### config.mk
export PLATFORM = asap7
export DESIGN_NAME = bingo_map_builder
export DESIGN_NICKNAME = d
export VERILOG_FILES = /design/src/rtl/bingo_map_builder.sv
export SDC_FILE = /design/constraint.sdc
export NUM_CORES = 1
export LEC_CHECK = 0
export ABC_AREA = 1
export BUFFER_PORTS_ARGS = -buffer_cell BUFx2_ASAP7_75t_R
export CAP_MARGIN = 20
export CORE_MARGIN = 2
export CORE_UTILIZATION = 35
export CORNER = BC
export CTS_CLUSTER_DIAMETER = 15
export DETAILED_ROUTE_END_ITERATION = 10
export PLACE_DENSITY = 0.68
export SLEW_MARGIN = 20
export SYNTH_ARGS = -nofsm -noshare
export SYNTH_HDL_FRONTEND = slang
export SYNTH_SLANG_ARGS = --single-unit
### constraint.sdc
# times in ps, capacitances in fF
create_clock -name clk -period 290 [get_ports clk]
set_input_delay 58 -clock clk [delete_from_list [all_inputs] [get_ports clk]]
set_output_delay 58 -clock clk [all_outputs]
set_load 1 [all_outputs]
### src/rtl/bingo_map_builder.sv
// Board-entry stage: collects 25 two-digit numbers from the keypad and
// packs the accepted, distinct 1..25 values into the board map.
module bingo_map_builder #(
    parameter int CELLS = 25
) (
    input  logic                 clk,
    input  logic                 rst,
    input  logic                 sel_start,
    input  logic [3:0]           one_num,
    input  logic                 enter_pulse,
    output logic [5*CELLS-1:0]   map,
    output logic [4:0]           cell_idx,
    output logic                 tens_held,
    output logic                 sel_err,
    output logic                 sel_done
);

    typedef enum logic [2:0] {
        IDLE,
        TENS,
        UNITS,
        CHECK,
        DONE
    } state_t;

    state_t             state_q;
    logic [5*CELLS-1:0] map_q;
    logic [CELLS-1:0]   used_q;
    logic [4:0]         cell_idx_q;
    logic [3:0]         tens_q;
    logic [6:0]         num_q;
    logic               tens_held_q;
    logic               sel_err_q;
    logic               sel_done_q;

    logic [6:0]         num_d;
    logic [4:0]         used_idx;
    logic [31:0]        used_ext;
    logic               in_range;
    logic               num_ok;
    logic               digit_ok;

    always_comb begin
        num_d    = {3'b000, tens_q} * 7'd10 + {3'b000, one_num};
        digit_ok = (one_num <= 4'd9);
        used_idx = num_q[4:0] - 5'd1;
        // Padded so an out-of-range number never indexes past the mask
        used_ext = {{(32 - CELLS){1'b0}}, used_q};
        in_range = (num_q >= 7'd1) && (num_q <= 7'(CELLS));
        num_ok   = in_range && !used_ext[used_idx];
    end

    always_ff @(posedge clk) begin
        if (rst) begin
            state_q     <= IDLE;
            map_q       <= '0;
            used_q      <= '0;
            cell_idx_q  <= '0;
            tens_q      <= '0;
            num_q       <= '0;
            tens_held_q <= 1'b0;
            sel_err_q   <= 1'b0;
            sel_done_q  <= 1'b0;
        end else begin
            sel_err_q <= 1'b0;
            if (sel_start) begin
                map_q       <= '0;
                used_q      <= '0;
                cell_idx_q  <= '0;
                tens_q      <= '0;
                tens_held_q <= 1'b0;
                sel_done_q  <= 1'b0;
                state_q     <= TENS;
            end else begin
                unique case (state_q)
                    TENS: begin
                        if (enter_pulse) begin
                            if (digit_ok) begin
                                tens_q      <= one_num;
                                tens_held_q <= 1'b1;
                                state_q     <= UNITS;
                            end else begin
                                sel_err_q <= 1'b1;
                            end
                        end
                    end
                    UNITS: begin
                        if (enter_pulse) begin
                            if (digit_ok) begin
                                num_q       <= num_d;
                                tens_held_q <= 1'b0;
                                state_q     <= CHECK;
                            end else begin
                                sel_err_q <= 1'b1;
                            end
                        end
                    end
                    CHECK: begin
                        if (num_ok) begin
                            map_q[5*int'(cell_idx_q) +: 5] <= num_q[4:0];
                            used_q[used_idx] <= 1'b1;
                            cell_idx_q       <= cell_idx_q + 5'd1;
                            if (cell_idx_q == 5'(CELLS - 1)) begin
                                sel_done_q <= 1'b1;
                                state_q    <= DONE;
                            end else begin
                                state_q <= TENS;
                            end
                        end else begin
                            sel_err_q <= 1'b1;
                            state_q   <= TENS;
                        end
                    end
                    IDLE, DONE: begin
                        state_q <= state_q;
                    end
                    default: begin
                        state_q <= IDLE;
                    end
                endcase
            end
        end
    end

    assign map       = map_q;
    assign cell_idx  = cell_idx_q;
    assign tens_held = tens_held_q;
    assign sel_err   = sel_err_q;
    assign sel_done  = sel_done_q;

endmodule

==> flow_metrics.tcl, run 1 <==
set metrics [dict create \
    ys_seq_area_share_pct 36.51 \
    dr_wl_m3_um 1434 \
    dieArea_um2 567.0 \
    reg2regPathDepth 11 \
    rsz0062_at_grt "true" \
    fin_worst_skew_ps 5.166 \
    grt_pass1_vias 8680 \
    synthArstFlopShare_pct 0 \
    tns_ps 0 \
    clkSinkCount 172 \
    power.density_mw_per_mm2 11890 \
    holdPathEnd "tens_q[0]$_SDFFE_PP0P_" \
    clockBufferDepth 2 \
    min_path_type "in2reg" \
    viasPerCell 6.994 \
    vdd_drop_max_uv 4944 \
    required_ps 340 \
    synthCells 1091 \
    root_buffer "BUFx4" \
    fin_area_um2 157.9 \
    finalWeightedCongestion 0.5619 \
    ant_nets 0 \
    hold_slack_ps 11.05 \
    nets 1241 \
    outcome "finished clean" \
    fmax_mhz 3513 \
    synth_top_area_share_pct 36.51 \
    die_x_um 23.81 \
    dpl.hpwl_um 2467 \
    drcViolationCount 0 \
    wl_m2_um 1334 \
    ys_types 34 \
    synth_top_area_cell "DFFHQNx1" \
    wirelength_um 3191 \
    start_kind "flop" \
    holdPathStages 2 \
    worstHoldStart "one_num[0]" \
    ys_seq_elements 172 \
    hold_viol 0 \
    route.m4.wl_um 340 \
    relSlewSlack_pct 62.51 \
    cts_max_level 4 \
    num_vias 9701 \
    syn_nets 1101 \
    slew_violations 0 \
    clock_latency_ps 65 \
    max_slew.worst_pin.slew_ps 120.0 \
    grt_pass1_wl_um 4902 \
    cp-startpoint "num_q[0]$_SDFFE_PP0P_" \
    cts.clk_slew.worst_paths_ps 14 \
    start_util_pct 35.86 \
    placed_area_um2 151.0 \
    cts_tree "built" \
    gr-usage-all-layers_pct 6.738 \
    path_max_fanout 20 \
    period_share_pct 98.16 \
    min_period_ps 284.7 \
    rows 72 \
    first_pass_iters 4 \
    wl_per_cell_um 2.301 \
    path_class "reg2reg" \
    cts_buffers 17 \
    port_buffers 140 \
    cp-end-kind "flop" \
    drtIter0Drc 174 \
    synth-main-ff-cell "DFFHQNx1" \
    synthTopCellsByArea "DFFHQNx1, AOI21x1, OAI21x1, INVx1, NAND3x1" \
    worstReg2RegStart "num_q[0]$_SDFFE_PP0P_" \
    regToRegSetupSlack_ps 5 \
    io_pins 141 \
    yosys_warnings 1 \
    routed.top_layer "M5" \
    drive_above_1_share_pct 25.50 \
    synth_area_um2 137.4 \
    synth.avg_cell_area_um2 0.1259 \
    r2r_end "map[109]$_SDFFE_PP0P_" \
    antenna_cells 0 \
    area_delta_synth_final_pct 14.96 \
    die_y_um 23.81 \
    core-area_um2 383.2 \
    setup_violations 0 \
    grt_max_degree 47 \
    cp.arrival_ps 335 \
    power_leakage_uw 0.1019 \
    fin_util_pct 41.22 \
    grt-ovfl-total 0 \
    cap_viol_max_count 0 \
]
-- kinds of logic after synthesis --
| logic type | after synthesis | synth area share, % |
|---|---|---|
| xor gates and xnor gates | 11 | 1.284 |
| and+or+nand+nor | 299 | 23.09 |
| buffers and inverters | 266 | 10.58 |
| AOI/OAI and AO/OA | 341 | 28.24 |
| DFF | 172 | 36.51 |
| adders and majority gates | 2 | 0.2971 |
-- per-stage QoR --
step                cells  setup WS [ps]  total power [uW]
floorplan            1091          9.254             981.6
CTS                  1382         0.9512              1885
global route         1387         -1.029              1915
global placement     1351         0.4889             989.9
finish               1387          5.346              1878
detailed placement   1351         -1.592             990.2
-- what timing repair did --
action,4_1_cts,5_1_grt
setup buffers,0,5
endpoints found under the setup margin,0,99
hold buffers,0,0
gates resized for setup,0,10
-- layer usage --
metal	global-route usage, %	up-vias
M1	-	3830
M5	1.234	0
M6	0	0
M7	0	-
M4	3.034	75
M3	12.59	501
M2	16.08	5295
-- worst max-delay path, cell delays in order (launching register included) --
cell and delay (ps):
DFFHQNx2 53, BUFx3 25, NAND2x1 27, OAI22x1 17
OAI21x1 13, AOI21x1 10, OAI21x1 17, NAND3x2 16
BUFx10 26, BUFx6f 23, OR3x1 24, AOI21x1 9
-- sequential cells by signal (all words and copies together), names as in the netlist, 3 cells and up --
name	flops
tens_q	4
cell_idx	5
used_q	25
map	125
state_q	3
num_q	7
-- area by class of cell --
type,count,area (um^2)
clock buffer,24,5.380
clock inverter,7,0.7290
fill,1863,225.2
inverter,191,8.515
multi-input combinational,653,72.81
sequential,172,50.18
tap,144,4.199
timing repair buffer,196,16.13
-- cell usage in the layout, fill, tap and decap left out, types with 2 or more instances in the layout --
master,Yosys,routed
NAND2x1,50,49
NAND3x1,51,51
NOR2x2,11,12
BUFx3,3,39
INVx2,3,7
AND2x2,28,28
OR5x1,7,7
INVx5,0,3
NOR2x1,51,50
DFFHQNx2,0,2
OA21x2,20,20
OA211x2,3,3
BUFx4f,6,2
AOI21x1,156,156
INVx1,187,182
AND5x1,6,6
NAND2x2,1,2
FAx1,2,2
OAI22x1,9,9
BUFx2,63,140
NAND3x2,2,2
BUFx6f,2,15
BUFx24,0,3
AO21x1,35,35
NOR3x1,4,4
INVx3,1,3
BUFx10,0,17
AND3x1,47,47
OAI21x1,116,116
XOR2x2,9,9
BUFx12,0,2
DFFHQNx1,172,170
OR3x1,39,39
XNOR2x2,2,2
INVx6,0,3
-- cell usage after synthesis, types with 4 or more instances --
master and count:
AND2x2 28, AND3x1 47, AND5x1 6, AO21x1 35, AOI21x1 156, BUFx2 63
BUFx4f 6, DFFHQNx1 172, INVx1 187, NAND2x1 50, NAND3x1 51, NOR2x1 51
NOR2x2 11, NOR3x1 4, OA21x2 20, OAI21x1 116, OAI22x1 9, OR3x1 39
OR5x1 7, XOR2x2 9
-- power by group --
| group | switching [uW] | internal [uW] |
|---|---|---|
| clock | 374 | 544 |
| sequential | 1.92 | 895 |
| combinational | 43.1 | 19.1 |
| total | 419 | 1460 |
-- worst max path at each step --
stage                                        to  slack (ps)
after floorplan            map[56]$_SDFFE_PP0P_           9
after global placement     map[50]$_SDFFE_PP0P_         0.5
after detailed placement   map[48]$_SDFFE_PP0P_          -2
after CTS                  map[48]$_SDFFE_PP0P_           1
after global routing       map[61]$_SDFFE_PP0P_          -1
final                     map[109]$_SDFFE_PP0P_           5
No activity file was read; power rests on OpenSTA's default activity.
==> run 2: changes to the inputs <==
Settings changed: RECOVER_POWER set to 50.
Clock period 290 ps to 240 ps, I/O delays scaled along.
==> run 2 against run 1 <==
The flow now finishes with violations (negative setup slack). Largest cell class unchanged. Sequential share of layout area decreased by 1.6 points. Non-clock buffer count increased by 70. Maximum frequency up 4.1%. Die area unchanged. Hold slack worse by 3.7 ps. Largest power group unchanged. Critical path depth rose by 1. Combinational power up 31%. Clock skew is 0.60 ps higher.
==> flow_metrics.tcl, run 2 (synthesized netlist as in run 1, its figures left out) <==
set metrics [dict create \
    outcome "finished with violations" \
    violations "negative setup slack" \
    cts_buffers 17 \
    viasPerCell 6.897 \
    grt-ovfl-total 0 \
    fillers 1852 \
    num_vias 10070 \
    die_x_um 23.81 \
    cap_viol_max_count 0 \
    regToRegSetupSlack_ps -33 \
    grt-busiest-layer "M2" \
    crit_chain "NAND2x2 -> XOR2x2 -> BUFx6f -> OAI21x1 -> AOI21x1 -> OAI21x1 -> NAND3x2 -> BUFx6f -> NOR2x2 -> BUFx6f -> NAND3x1 -> AOI21x1" \
    pre_cts_slack_ps -29.27 \
    root_buffer "BUFx4" \
    critical_path.slowest_cell "DFFHQNx2" \
    rsz0062_at_grt "true" \
    cp-end-kind "flop" \
    vdd_drop_max_uv 6764 \
    port_buffers 140 \
    wl_per_cell_um 2.271 \
    clkSinkCount 172 \
    core-area_um2 383.2 \
    drcViolationCount 0 \
    fin_util_pct 43.42 \
    cts.clk_slew.worst_paths_ps 14 \
    power_leakage_uw 0.1138 \
    max_stage_delay_ps 54 \
    hold_viol 0 \
    die_y_um 23.81 \
    cts_tree "built" \
    drive_above_1_share_pct 29.86 \
    drtIter0Drc 220 \
    required_ps 300 \
    ant_nets 0 \
    worstReg2RegStart "num_q[1]$_SDFFE_PP0P_" \
    instances_no_fill 1460 \
    start_util_pct 35.86 \
    fin_worst_skew_ps 5.764 \
    relSlewSlack_pct 70.80 \
    clockBufferDepth 2 \
    cts_max_level 4 \
    wirelength_um 3316 \
    dieArea_um2 567.0 \
    rows 72 \
    power.density_mw_per_mm2 14300 \
    antenna_cells 0 \
    worstHoldStart "rst" \
    grt_pass1_vias 9088 \
    path_class "reg2reg" \
    dp_cells 1411 \
    grt_pass1_wl_um 5098 \
    grtUsagem2_pct 17.23 \
    fmax_mhz 3657 \
    gr-usage-all-layers_pct 7.029 \
    min_period_ps 273.5 \
    grtUsagem3_pct 13.02 \
    start_kind "flop" \
    cp.arrival_ps 333 \
    grt_max_degree 42 \
    io_pins 141 \
    dpl.hpwl_um 2561 \
    final_common_cell "INVx1" \
    first_pass_iters 4 \
    period_share_pct 113.9 \
    min_path_type "in2reg" \
    layout_common_cells "INVx1, DFFHQNx1, AOI21x1, BUFx2, OAI21x1" \
    finalWeightedCongestion 0.5629 \
    nets 1313 \
    clock_latency_ps 66 \
    area_delta_synth_final_pct 21.11 \
    largest_register_ffs 125 \
    path_max_fanout 7 \
    cp-startpoint "num_q[1]$_SDFFE_PP0P_" \
    setup_violations 157 \
    power.total_uw 2380 \
    use_m4_pct 2.589 \
    setup_ws_ps -33.46 \
    max_slew.worst_pin.slew_ps 93.44 \
    crit_top_cell "BUFx6f" \
    slew_violations 0 \
]
## run 2: cell types whose count changed in the layout (fill, tap and decap cells not counted), sizes merged
cell and change:
BUF +72, INV -1, NOR2 +2
## run 2: per-layer routing
| layer | wire length (um) | part of all wire, % |
|---|---|---|
| M2 | 1402 | 42 |
| M3 | 1474 | 44 |
| M4 | 340 | 10 |
| M5 | 99 | 3.0 |
| M6 | 0 | 0 |
| M7 | 0 | 0 |
## run 2: critical path: cells and delay by family, from the launching register on
kind	cells	cell delay (ps)
XOR/XNOR	1	35
AND/OR/NAND/NOR	4	72
AO/OA/AOI/OAI	4	41
buffers and inverters	3	58
flip-flops	1	54
## run 2: worst paths after layout
kind                           end  cells after the start
max           map[92]$_SDFFE_PP0P_                     12
min          num_q[6]$_SDFFE_PP0P_                      3
max reg2reg   map[92]$_SDFFE_PP0P_                     12
min reg2reg  sel_done$_SDFFE_PP0P_                      1
## run 2: final cells by class
| class | count | area [um^2] | area share [%] |
|---|---|---|---|
| Multi-Input combinational cell | 655 | 73.35 | 44.09 |
| Tap cell | 144 | 4.199 | 2.524 |
| Timing Repair Buffer | 266 | 23.33 | 14.02 |
| Clock buffer | 26 | 6.211 | 3.733 |
| Clock inverter | 6 | 0.5832 | 0.3505 |
| Inverter | 191 | 8.544 | 5.135 |
| Sequential cell | 172 | 50.17 | 30.15 |
## run 2: repair_timing
| item | 4_1_cts | 5_1_grt |
|---|---|---|
| hold endpoints to repair | 2 | 2 |
| pin swaps | 10 | 3 |
| cloned | 2 | 1 |
| hold buffers | 1 | 2 |
| gates resized for setup | 16 | 7 |
| setup endpoints to repair | 158 | 158 |
| setup buffers | 3 | 8 |
## run 2: power by group
group	switching, uW	total, uW	internal (uW)
clock network	455	1210	759
registers	2.26	1080	1080
logic	53.6	81.7	28.1
total	510	2380	1870
## run 2: per-stage QoR
step                      hold WS (ps)  instance area, um^2  setup TNS [ps]
after floorplan                  35.36                138.2           -4697
after global placement           36.54                157.3           -3097
after detailed placement         37.58                157.3           -3614
after CTS                       0.9914                165.1           -3202
after global routing             4.467                166.4           -5633
final                            7.331                166.4           -3990
